--- config.mk ---
export PLATFORM = asap7
export DESIGN_NAME = decode_stage
export DESIGN_NICKNAME = d
export VERILOG_FILES = /design/src/rtl/decode_stage.sv
export SDC_FILE = /design/constraint.sdc
export NUM_CORES = 1
export LEC_CHECK = 0
export ABC_AREA = 1
export BUFFER_PORTS_ARGS = -buffer_cell BUFx4_ASAP7_75t_R
export CAP_MARGIN = 5
export CORE_ASPECT_RATIO = 0.8
export CORE_MARGIN = 1.2
export CORE_UTILIZATION = 55
export CORNER = TC
export CTS_CLUSTER_DIAMETER = 50
export DETAILED_ROUTE_END_ITERATION = 7
export GPL_TIMING_DRIVEN = 0
export PLACE_DENSITY = 0.77
export SYNTH_ARGS = -nofsm -noshare
export SYNTH_HDL_FRONTEND = slang
export SYNTH_SLANG_ARGS = --single-unit
--- constraint.sdc ---
# times in ps, capacitances in fF
create_clock -name clk -period 524 [get_ports clk]
set_input_delay 26.2 -clock clk [delete_from_list [all_inputs] [get_ports clk]]
set_output_delay 26.2 -clock clk [all_outputs]
set_load 1 [all_outputs]
--- src/rtl/decode_stage.sv ---
// Decode stage: instruction decode, register file, scoreboard-based dependency
// stall and the AGEX pipeline latch. One cycle from DE inputs to AGEX outputs.
// Optional feature macro: DECODE_BYPASS_EN (writeback-to-decode forwarding).
module decode_stage (
  input  logic        clk,
  input  logic        reset,
  input  logic [15:0] de_npc,
  input  logic [15:0] de_ir,
  input  logic        de_v,
  input  logic        mem_stall,
  input  logic        wb_v,
  input  logic        wb_ld_reg,
  input  logic [2:0]  wb_dr,
  input  logic [15:0] wb_data,
  input  logic        wb_ld_cc,
  output logic        dep_stall,
  output logic        v_de_br_stall,
  output logic        ld_de,
  output logic [15:0] agex_npc,
  output logic [15:0] agex_ir,
  output logic [15:0] agex_sr1,
  output logic [15:0] agex_sr2,
  output logic [2:0]  agex_dr,
  output logic        agex_ld_reg,
  output logic        agex_ld_cc,
  output logic        agex_v
);

  typedef enum logic [3:0] {
    OP_BR  = 4'h0, OP_ADD = 4'h1, OP_LDB = 4'h2, OP_STB   = 4'h3,
    OP_JSR = 4'h4, OP_AND = 4'h5, OP_LDW = 4'h6, OP_STW   = 4'h7,
    OP_RTI = 4'h8, OP_XOR = 4'h9, OP_ILA = 4'hA, OP_ILB   = 4'hB,
    OP_JMP = 4'hC, OP_SHF = 4'hD, OP_LEA = 4'hE, OP_TRAP  = 4'hF
  } opcode_e;

  opcode_e     op;
  logic [2:0]  sr1_idx, sr2_idx, dest;
  logic        sr1_used, sr2_used, cc_used, ld_reg, ld_cc, br_ctl;
  logic        sr1_busy, sr2_busy, cc_busy, issue;
  logic [15:0] sr1_val, sr2_val;

  logic [15:0] rf      [8];
  logic [1:0]  reg_cnt [8];
  logic [1:0]  cc_cnt;

  assign op      = opcode_e'(de_ir[15:12]);
  assign sr1_idx = de_ir[8:6];

  // Saturating in-flight counter; simultaneous increment and decrement cancel.
  function automatic logic [1:0] cnt_next(input logic [1:0] c, input logic inc,
                                          input logic dec);
    if (inc && !dec && c != 2'd3) return c + 2'd1;
    if (dec && !inc && c != 2'd0) return c - 2'd1;
    return c;
  endfunction

  // Field decode: which sources are read, which destination/CC are written.
  always_comb begin
    // NOTE: every output gets a default first, so no opcode path can infer a latch.
    sr1_used = 1'b0;
    sr2_used = 1'b0;
    cc_used  = 1'b0;
    ld_reg   = 1'b0;
    ld_cc    = 1'b0;
    br_ctl   = 1'b0;
    dest     = 3'd0;
    sr2_idx  = de_ir[2:0];
    case (op)
      OP_ADD, OP_AND, OP_XOR: begin
        sr1_used = 1'b1;
        sr2_used = ~de_ir[5];
        ld_reg   = 1'b1;
        dest     = de_ir[11:9];
        ld_cc    = 1'b1;
      end
      OP_SHF, OP_LDB, OP_LDW: begin
        sr1_used = 1'b1;
        ld_reg   = 1'b1;
        dest     = de_ir[11:9];
        ld_cc    = 1'b1;
      end
      OP_STB, OP_STW: begin
        sr1_used = 1'b1;
        sr2_used = 1'b1;
        sr2_idx  = de_ir[11:9];
      end
      OP_LEA: begin
        ld_reg = 1'b1;
        dest   = de_ir[11:9];
      end
      OP_JMP: begin
        sr1_used = 1'b1;
        br_ctl   = 1'b1;
      end
      OP_JSR: begin
        sr1_used = ~de_ir[11];
        ld_reg   = 1'b1;
        dest     = 3'd7;
        br_ctl   = 1'b1;
      end
      OP_TRAP: begin
        ld_reg = 1'b1;
        dest   = 3'd7;
        br_ctl = 1'b1;
      end
      OP_BR: begin
        cc_used = (de_ir[11:9] != 3'd0);
        br_ctl  = 1'b1;
      end
      OP_RTI:  br_ctl = 1'b1;
      default: ; // illegal opcodes: no sources, no destination, no CC
    endcase
  end

  // Source availability and operand values, with optional writeback forwarding.
  always_comb begin
`ifdef DECODE_BYPASS_EN
    logic hit1, hit2, hitc;
    hit1     = wb_v & wb_ld_reg & (wb_dr == sr1_idx);
    hit2     = wb_v & wb_ld_reg & (wb_dr == sr2_idx);
    hitc     = wb_v & wb_ld_cc;
    sr1_busy = (reg_cnt[sr1_idx] != 2'd0) & ~((reg_cnt[sr1_idx] == 2'd1) & hit1);
    sr2_busy = (reg_cnt[sr2_idx] != 2'd0) & ~((reg_cnt[sr2_idx] == 2'd1) & hit2);
    cc_busy  = (cc_cnt != 2'd0) & ~((cc_cnt == 2'd1) & hitc);
    sr1_val  = hit1 ? wb_data : rf[sr1_idx];
    sr2_val  = hit2 ? wb_data : rf[sr2_idx];
`else
    sr1_busy = (reg_cnt[sr1_idx] != 2'd0);
    sr2_busy = (reg_cnt[sr2_idx] != 2'd0);
    cc_busy  = (cc_cnt != 2'd0);
    sr1_val  = rf[sr1_idx];
    sr2_val  = rf[sr2_idx];
`endif
  end

  assign dep_stall     = de_v & ((sr1_used & sr1_busy) | (sr2_used & sr2_busy) |
                                 (cc_used & cc_busy));
  assign v_de_br_stall = de_v & br_ctl;
  assign ld_de         = ~dep_stall & ~mem_stall;
  assign issue         = de_v & ~dep_stall & ~mem_stall;

  // Register file and scoreboard counters; reset wins over writeback.
  always_ff @(posedge clk) begin
    if (reset) begin
      // NOTE: the register file is cleared on reset because software may read it before writing.
      for (int i = 0; i < 8; i++) begin
        rf[i]      <= 16'd0;
        reg_cnt[i] <= 2'd0;
      end
      cc_cnt <= 2'd0;
    end else begin
      for (int i = 0; i < 8; i++) begin
        if (wb_v && wb_ld_reg && wb_dr == 3'(i)) rf[i] <= wb_data;
        reg_cnt[i] <= cnt_next(reg_cnt[i], issue & ld_reg & (dest == 3'(i)),
                               wb_v & wb_ld_reg & (wb_dr == 3'(i)));
      end
      cc_cnt <= cnt_next(cc_cnt, issue & ld_cc, wb_v & wb_ld_cc);
    end
  end

  // AGEX latch: frozen by mem_stall, loaded on issue, bubble otherwise.
  always_ff @(posedge clk) begin
    if (reset) begin
      agex_npc    <= 16'd0;
      agex_ir     <= 16'd0;
      agex_sr1    <= 16'd0;
      agex_sr2    <= 16'd0;
      agex_dr     <= 3'd0;
      agex_ld_reg <= 1'b0;
      agex_ld_cc  <= 1'b0;
      agex_v      <= 1'b0;
    end else if (!mem_stall) begin
      if (issue) begin
        agex_npc    <= de_npc;
        agex_ir     <= de_ir;
        agex_sr1    <= sr1_val;
        agex_sr2    <= sr2_val;
        agex_dr     <= dest;
        agex_ld_reg <= ld_reg;
        agex_ld_cc  <= ld_cc;
        agex_v      <= 1'b1;
      end else begin
        agex_v <= 1'b0;
      end
    end
  end

endmodule

# After elaboration in Yosys (flattened, before gate mapping)
# Memories as Yosys holds them, arrays and structs flattened. A register that Yosys moved wholly into a read port is not among the register bits.
# Index checks and enable logic that the tools add are counted.
[op_classes] reduce_logical=88 mux=141 add_sub_neg=18 bitwise_logic=50 eq_ne=36
[ops] cell="16-bit two-way mux" count=8
[ops] cell="2-bit two-way mux" count=52
[ops] cell="1-bit two-way mux" count=77
[ops] cell="1-bit logical AND" count=45
[ops] cell="1-bit bitwise AND" count=28
[ops] cell="3-bit equality test (second input constant)" count=8
[ops] cell="4-bit equality test (second input constant)" count=6
[ops] cell="2-bit nonzero test" count=12
[ops] cell="2-bit by 1-bit adder with 2-bit output (second input constant)" count=9
[ops] cell="1-bit logical NOT" count=18
[ops] cell="2-bit != test (second input constant)" count=9
[ops] cell="1-bit OR" count=18
[ops] cell="9-bit OR reduction" count=2
[ops] cell="2-bit by 1-bit subtractor with 2-bit output (second input constant)" count=9
[ops] cell="4-bit by 3-bit equality test with 1-bit output (second input constant)" count=4
[ops] cell="3-bit by 2-bit equality test with 1-bit output (second input constant)" count=4
[ops] cell="4-bit by 2-bit equality test with 1-bit output (second input constant)" count=2
[ops] cell="7-bit OR reduction" count=1
[ops] cell="3-bit by 1-bit equality test with 1-bit output (second input constant)" count=2
[ops] cell="3-bit logical NOT" count=2
[ops] cell="3-bit case mux with 2 select lines" count=1
[ops] cell="6-bit OR reduction" count=1
[ops] cell="5-bit OR reduction" count=1
[ops] cell="4-bit by 1-bit equality test with 1-bit output (second input constant)" count=1
[ops] cell="other kinds (8)" count=13
[word_totals] output_inout_bits=73 register_bits=40 wordCells=342 in_bits=58 mem_count=2 ramBits=144
[memory_table] memory="rf" depth=8 width=16 read_ports=2 rd_clocked_by_memory_dff=2 write_ports=8 line="42" source="logic [15:0] rf [8];"
[memory_table] memory="reg_cnt" depth=8 width=2 read_ports=10 rd_clocked_by_memory_dff=0 write_ports=8 line="43" source="logic [1:0] reg_cnt [8];"

# Longest topological paths before layout
# Gate-level depths: netlist of the first run.
# An unclocked memory read counts as a cell.
[depth] word_depth=24 ltp_mapped=15 mapped_depth_nobuf=14

# Worst setup path before layout of the first run
# OpenSTA, ideal clock, no wires.
[synth_path] kind="input to register" startpoint="in de_ir[15]" endpoint="mem reg_cnt[7][0]" t_arrival_ps=347.7 path_slack_ps=157.8 path_stages=15 required_ps=505.5 path_buffers=2 path_cell_list="BUFx3 INVx2 NAND2x2 NAND2x1 OAI21x1 INVx3 BUFx4f AOI21x1 AOI21x1 AOI21x1 NAND2x2 NOR2x2 NAND2x1 AND2x2 OA21x2"
[synth_rtl] element="start: declaration" line="8" source="input logic [15:0] de_ir,"
[synth_rtl] element="end: declaration" line="43"

# Worst setup path after layout of the first run
[layout_path] startpoint="reg cc_cnt[0]" endpoint="out ld_de"
[layout_between] elab_chain_cells=6
[layout_lines] element="start: declaration" line="44" source="logic [1:0] cc_cnt;"
[layout_lines] element="start signal: assignment" line="157" source="cc_cnt <= cnt_next(cc_cnt, issue & ld_cc, wb_v & wb_ld_cc);"
[layout_lines] element="2-bit nonzero test" line="130" source="cc_busy = (cc_cnt != 2'd0);"
[layout_lines] element="1-bit bitwise AND" line="137" source="(cc_used & cc_busy));"
[layout_lines] element="1-bit OR" line="136" source="assign dep_stall = de_v & ((sr1_used & sr1_busy) | (sr2_used & sr2_busy) |"
[layout_lines] element="1-bit bitwise AND" line="136"
[layout_lines] element="1-bit inverter" line="139" source="assign ld_de = ~dep_stall & ~mem_stall;"
[layout_lines] element="1-bit bitwise AND" line="139"
[layout_lines] element="end: declaration" line="18" source="output logic ld_de,"
# Every way passes these cells.

==> results of run 1 <==
[per-layer routing]
metal,vias to the layer above,share of wire [%],GRT usage [%]
M4,181,17,5.85
M6,0,0.22,0.170
M7,-,0,0
M5,10,3.5,2.86
M1,5353,-,-
M3,1309,44,27.7
M2,7725,35,34.8
[worst max-delay path by stage]
stage / startpoint / endpoint / depth (start not counted)
3_3_place_gp: de_ir[12] / agex_dr[1] / 14
3_5_place_dp: de_ir[12] / agex_dr[1] / 14
4_1_cts: cc_cnt[0] / ld_de / 10
2_1_floorplan: de_ir[15] / reg_cnt[7][0] / 15
5_1_grt: cc_cnt[0] / ld_de / 10
6_report: cc_cnt[0] / ld_de / 10
[report_power, final]
part           internal, W  switching (W)  leakage (nW)
sequential        0.000514     0.00000811          47.7
clock             0.000231       0.000181          8.72
combinational     0.000119       0.000125           130
total             0.000864       0.000314           187
[through the flow]
step / hold WS (ps) / worst slack (ps) / power [W] / util [%]
floorplan: 35.3 / 158 / 0.000694 / -
global placement: 56.7 / 102 / 0.000758 / 61.5
detailed placement: 57.3 / 102 / 0.000759 / 61.5
CTS: 0.0999 / 118 / 0.00117 / 67.2
global route: 0.0254 / 101 / 0.00120 / 67.4
finish: 4.45 / 122 / 0.00118 / 67.4
[cells by family after synthesis]
family                 share of synthesized area, %
AOI/OAI and AO/OA                              41.0
buffers and inverters                          10.6
DFF                                            37.5
and+or+nand+nor                                10.9
[repair_timing]
item	in CTS	in global routing
hold buffers	144	6
endpoints found under the hold margin	163	22
setup endpoints to repair	0	0
[cell type report]
class / instances / area, µm² / share of cell area [%]
Buffer: 96 / 7.14 / 3.55
Inverter: 242 / 10.6 / 5.27
Timing Repair Buffer: 274 / 23.6 / 11.7
Multi-Input combinational cell: 838 / 87.2 / 43.3
Tap cell: 114 / 3.32 / 1.65
Clock buffer: 45 / 6.60 / 3.28
Sequential cell: 216 / 63.0 / 31.3
Clock inverter: 1 / 0.0729 / 0.0362
[cells in the final DEF, fill, tap and decap left out, drive strengths merged, types with 24 or more instances in the layout]
cell,Yosys,layout
AND2,40,40
AND3,55,55
AO21,184,184
AO22,84,84
AO32,28,28
AOI21,24,24
BUF,96,415
DFFHQN,216,216
INV,242,243
NAND2,31,31
NOR2,44,44
OA21,219,219
OAI21,74,74
[critical path, stage by stage, from the launching register on]
cell and delay [ps]:
DFFHQNx1 65, AND2x2 36, INVx1 15, AND4x1 30, AND2x2 24, INVx1 11, OAI21x1 9, AOI21x1 23
NOR2x1 21, NOR2x1 12, BUFx4 26
==> summary.md, run 1 <==
| Metric | Value |
|---|---|
| Status | finished clean |
| H-tree levels | 1 |
| GPL Wtd Cong | 0.644 |
| Die X | 21.9 µm |
| Leakage | 187 nW |
| Total CTS buffers | 26 |
| Synth area leader | DFFHQNx1 |
| Hpwl dp | 3.44 mm |
| Ys Warns | 1 |
| Tcrit/Tclk final | 76.7% |
| Setup TNS | 0 ps |
| DR pass1 iterations | 4 |
| M3 wire len | 2.19 mm |
| Distinct cells, synth | 29 |
| Sink Count | 216 |
| Worst reg-to-reg path cell count | 13 |
| Post-DP Area | 184 µm² |
| Hold path endpoint | agex_ir[13] |
| Number of I/O pins | 131 |
| Worst-path fanout max | 4 |
| CTS Root Cell | BUFx4 |
| M4 Wirelength | 815 µm |
| Syn Inst Count | 1,392 |
| Crit. End Element | output port |
| Post-synth top flop | DFFHQNx1 |
| Worst R2R Setup Slack | 134 ps |
| Maxcap violations | 0 |
| First-pass GRT wire length | 7.20 mm |
| Vias in the first global route | 12,898 |
| Max Slew Vio Count | 0 |
| Max VDD drop | 2060 µV |
| Max reg flops | 128 |
| Drt drc | 0 |
| DR vias/cell | 7.98 |
| Fmax achieved | 2490 MHz |
| Die ar. | 395 µm² |
| GRT overflow | 0 |
| Hold_sp | de_ir[13] |
| Clock Latency Late Sink | 101 ps |
| Sequential element share of the synthesized area | 37.5% |
| Starting Density | 56.1% |
| Netlist Area Pre-Place | 168 µm² |
| Share of cells above drive strength 1 | 40.0% |
| Clk_skew | 7.88 ps |
| Rel. slew slack | 64.6% |
| Finished Layout Cells | 1,826 |
| R2r startpoint | reg_cnt[4][1] |
| DR iter-0 viols | 375 |
| Share of flip-flops with an asynchronous set or reset | 0% |
| Fillers | 1,632 |
| Wire per inst | 2.70 µm |
| Hold Path Depth | 5 |
| Most common library cells after synthesis | 240 x INVx1, 219 x OA21x2, 216 x DFFHQNx1, 184 x AO21x1, 90 x BUFx2 |
| Final ANT Viol Nets | 0 |
| Largest net degree at the start of global routing | 13 |
| Clock buffer depth | 3 |
| Post-Synthesis Mean Instance Area | 0.121 µm² |
| P per Cell Area | 5850 nW/µm² |
| WL final | 4.92 mm |
| Clock transition at path regs | 17 ps |
| Diode count | 0 |
| Final setup violation count | 0 |
| Port Buffer Count | 124 |
| Fin area | 202 µm² |
| FP Rows | 57 |
| CP Class | reg2out |
| Required time worst endpoint | 498 ps |
| Global-route usage over all layers | 14.6% |
| M2 WL | 1.74 mm |
| Dpl cells | 1,630 |
| Area Overhead vs Synth | 20.0% |
| Core area | 299 µm² |
| Overall via count from detail_route | 14,578 |
| Number of synthesized register bits | 216 |
| Worst slew pin tran | 113 ps |
| FF-to-FF End | agex_ir[4] |
| RSZ-0062 raised after global routing | false |
| Hold Crit Class | in2reg |
| Area contributors post-synth | DFFHQNx1 38%, OA21x2 13%, AO21x1 9.6% |
| Post-CTS sizing | 0 |
| Minimum clock period | 402 ps |
| Nets@finish | 1,752 |
| Crit path launch type | flip-flop |
| Syn nets | 1,450 |
| Share of the synthesized area in the top cell type | 37.5% |
| Hold Vio Cnt, Final | 0 |
| Largest Register | rf |
| Cell with the most instances after synthesis | INVx1 |
| Die H | 18.0 µm |
| Crit path DAT | 376 ps |
| TritonCTS clock tree | done |
| Postcts setup bufs | 0 |
No activity file was read; power rests on OpenSTA's default activity.
==> run 2, diff against run 1 <==
CORE_UTILIZATION = 54   (was 55)
PLACE_DENSITY = 0.78   (was 0.77)
clock period = 350 ps   (was 524 ps; I/O delays follow)
==> run 2 against run 1 <==
  * The run now ends with setup timing unresolved
  * Critical endpoint unchanged
  * Clock skew grew 0.62 ps
  * Final area rose by 2.8%
  * Flip-flop and latch count did not move
  * Via count rose by 3.0%
  * Utilization grew 1.1 points
  * Final cell count up 3.2%
  * First-iteration DRC count decreased by 3.7%
  * Clock power up 54%
  * Critical path depth stayed put
  * Combinational power is 56% higher
  * Register-to-register slack worse by 120 ps
==> summary.md, run 2 (synthesis results as in run 1) <==
| Metric | Value |
|---|---|
| Status | complete, but fails checks |
| Failing checks | setup timing |
| First-pass GRT wire length | 7.42 mm (+2.9%) |
| Crit path DAT | 338 ps (-38 ps) |
| Hpwl dp | 3.47 mm (+0.94%) |
| Crit path launch type | flip-flop |
| Crit path cell chain | AND2x2 > NOR2x1 > INVx1 > NAND3x1 > AOI22x1 > OAI21x1 > AOI21x1 > NOR2x1 > NOR2x1 > BUFx4f |
| Drt drc | 0 (unchanged) |
| CP Class | reg2out |
| Die H | 18.2 µm (+0.80%) |
| Largest Register | rf |
| Sink Count | 216 (unchanged) |
| Leakage | 195 nW (+4.7%) |
| Minimum clock period | 355 ps |
| Worst slew pin tran | 120 ps (+6.63 ps) |
| Hold Vio Cnt, Final | 0 (unchanged) |
| Final ANT Viol Nets | 0 (unchanged) |
| Nets@finish | 1,811 (+3.4%) |
| H-tree levels | 1 (unchanged) |
| Hold path endpoint | rf[2][12] |
| Worst reg-to-reg path cell count | 12 (-1) |
| Max Slew Vio Count | 0 (unchanged) |
| Starting Density | 55.5% (-0.62 points) |
| Slowest Stage Delay on Critical Path | 57 ps (-8 ps) |
| Hold_sp | wb_ld_reg |
| Switching share of power | 26.5% (-0.18 points) |
| TritonCTS clock tree | done |
| Port Buffer Count | 124 (unchanged) |
| Die ar. | 402 µm² (+1.6%) |
| Hold_ws | 2.98 ps (-1.47 ps) |
| Wire per inst | 2.68 µm (-0.69%) |
| Overall via count from detail_route | 15,021 (+3.0%) |
| Clock power share | 35.3% (+0.4 points) |
| Max reg flops | 128 (unchanged) |
| Number of I/O pins | 131 (unchanged) |
| Die X | 22.1 µm (+0.82%) |
| Sw Pwr | 0.000476 W (+51%) |
| Crit. End Element | output port |
| R2r startpoint | cc_cnt[1] |
| Max VDD drop | 3730 µV (+81%) |
| Combinational Power Share | 21.2% (+0.4 points) |
| Diode count | 0 (unchanged) |
| Sequential power share | 43.5% (-0.8 points) |
| Internal power | 0.00132 W (+53%) |
| DR iter-0 viols | 361 (-3.7%) |
| Required time worst endpoint | 333 ps (-165 ps) |
| P per Cell Area | 8670 nW/µm² (+48%) |
| Final worst slack | -5.13 ps (-127 ps) |
| Hold Crit Class | in2reg |
| Global-route usage over all layers | 14.8% (+0.23 points) |
| Most frequent CP cell | NOR2x1 |
| Clock transition at path regs | 17 ps (about the same) |
| FF-to-FF End | agex_npc[1] |
| Finished Layout Cells | 1,885 (+3.2%) |
| Tcrit/Tclk final | 101% |
| Commonest non-fill, non-tap cell in the layout | BUFx2 |
| RSZ-0062 raised after global routing | true |
| Clk_skew | 8.51 ps (+0.624 ps) |
| Fmax achieved | 2820 MHz |
| Worst R2R Setup Slack | 10 ps (-125 ps) |
| Maxcap violations | 0 (unchanged) |
| Clock Latency Late Sink | 101 ps (about the same) |
| GRT overflow | 0 (unchanged) |
| CTS Root Cell | BUFx4 |
| Core area | 303 µm² (+1.1%) |
| Total CTS buffers | 26 (unchanged) |
| Share of cells above drive strength 1 | 42.2% (+2.2 points) |
| FP Rows | 57 (unchanged) |
| GPL Wtd Cong | 0.642 (-0.31%) |
| DR pass1 iterations | 4 (unchanged) |
| Rel. slew slack | 62.5% (-2.1 points) |
| Area Overhead vs Synth | 23.3% |
| WL final | 5.05 mm (+2.5%) |
| Worst-path fanout max | 3 (-1) |
| Commonest cells after routing, fill and taps aside | 277 x BUFx2, 238 x INVx1, 219 x OA21x2 |
| DR vias/cell | 7.97 (-0.19%) |
| Final setup violation count | 2 (+2) |
| Largest net degree at the start of global routing | 13 (unchanged) |
| Clock buffer depth | 3 (unchanged) |
| Vias in the first global route | 13,250 (+2.7%) |
| Dpl cells | 1,630 (unchanged) |
| Hold Path Depth | 4 (-1) |
| Slowest stage cell, crit path | DFFHQNx1 |
[run 2: cell types whose count changed in the layout (fill, tap and decap cells not counted), sizes merged]
cell,before,now
NAND2,31,32
BUF,415,474
INV,243,242
[run 2: layout make-up]
| class | instances | area [µm²] |
|---|---|---|
| Tap cell | 114 | 3.32 |
| Sequential cell | 216 | 63.0 |
| Timing Repair Buffer | 332 | 28.2 |
| Inverter | 242 | 10.7 |
| Clock buffer | 46 | 6.90 |
| Multi-Input combinational cell | 839 | 87.4 |
| Fill cell | 1615 | 95.4 |
| Buffer | 96 | 7.61 |
[run 2: power by group through the flow]
stage | sequential [W] | combinational (W) | clock (W)
2_1_floorplan | 0.000805 | 0.000236 | 0
3_3_place_gp | 0.000806 | 0.000330 | 0
3_5_place_dp | 0.000806 | 0.000332 | 0
4_1_cts | 0.000782 | 0.000370 | 0.000629
5_1_grt | 0.000782 | 0.000393 | 0.000655
6_report | 0.000782 | 0.000381 | 0.000634
[run 2: per-layer routing]
layer	track usage [%]	routed length (µm)
M7	0	0
M5	3.09	184
M3	28.6	2280
M4	4.70	891
M2	35.8	1690
M6	0	1
[run 2: critical path: cells and delay by family (launching register included)]
family | cells | cell delay [ps]
AO/OA/AOI/OAI | 3 | 58
flip-flops | 1 | 57
buffers and inverters | 2 | 33
AND/OR/NAND/NOR | 5 | 87
[run 2: through the flow]
stage	TNS, ps	util [%]	setup slack [ps]	area, µm²	total power [W]
2_1_floorplan	-2.03	-	-2.03	168	0.00104
3_3_place_gp	-3340	60.9	-61.4	184	0.00114
3_5_place_dp	-3469	60.9	-62.1	184	0.00114
4_1_cts	-8.32	68.3	-6.00	207	0.00178
5_1_grt	-32.8	68.5	-17.9	207	0.00183
6_report	-7.77	68.5	-5.13	207	0.00180
[run 2: timing repair]
item	4_1_cts	5_1_grt
cloned	0	1
endpoints found under the setup margin	70	54
endpoints found under the hold margin	166	0
pin swaps	9	7
hold buffers	187	0
setup buffers	19	2
gates resized for setup	5	10
[run 2: worst max path at each step]
| stage | startpoint | end | depth (start not counted) |
|---|---|---|---|
| 2_1_floorplan | de_ir[13] | reg_cnt[7][0] | 15 |
| 3_3_place_gp | de_ir[12] | agex_dr[1] | 14 |
| 3_5_place_dp | de_ir[12] | agex_dr[1] | 14 |
| 4_1_cts | reg_cnt[4][0] | ld_de | 10 |
| 5_1_grt | reg_cnt[4][0] | ld_de | 10 |
| 6_report | reg_cnt[4][0] | ld_de | 10 |
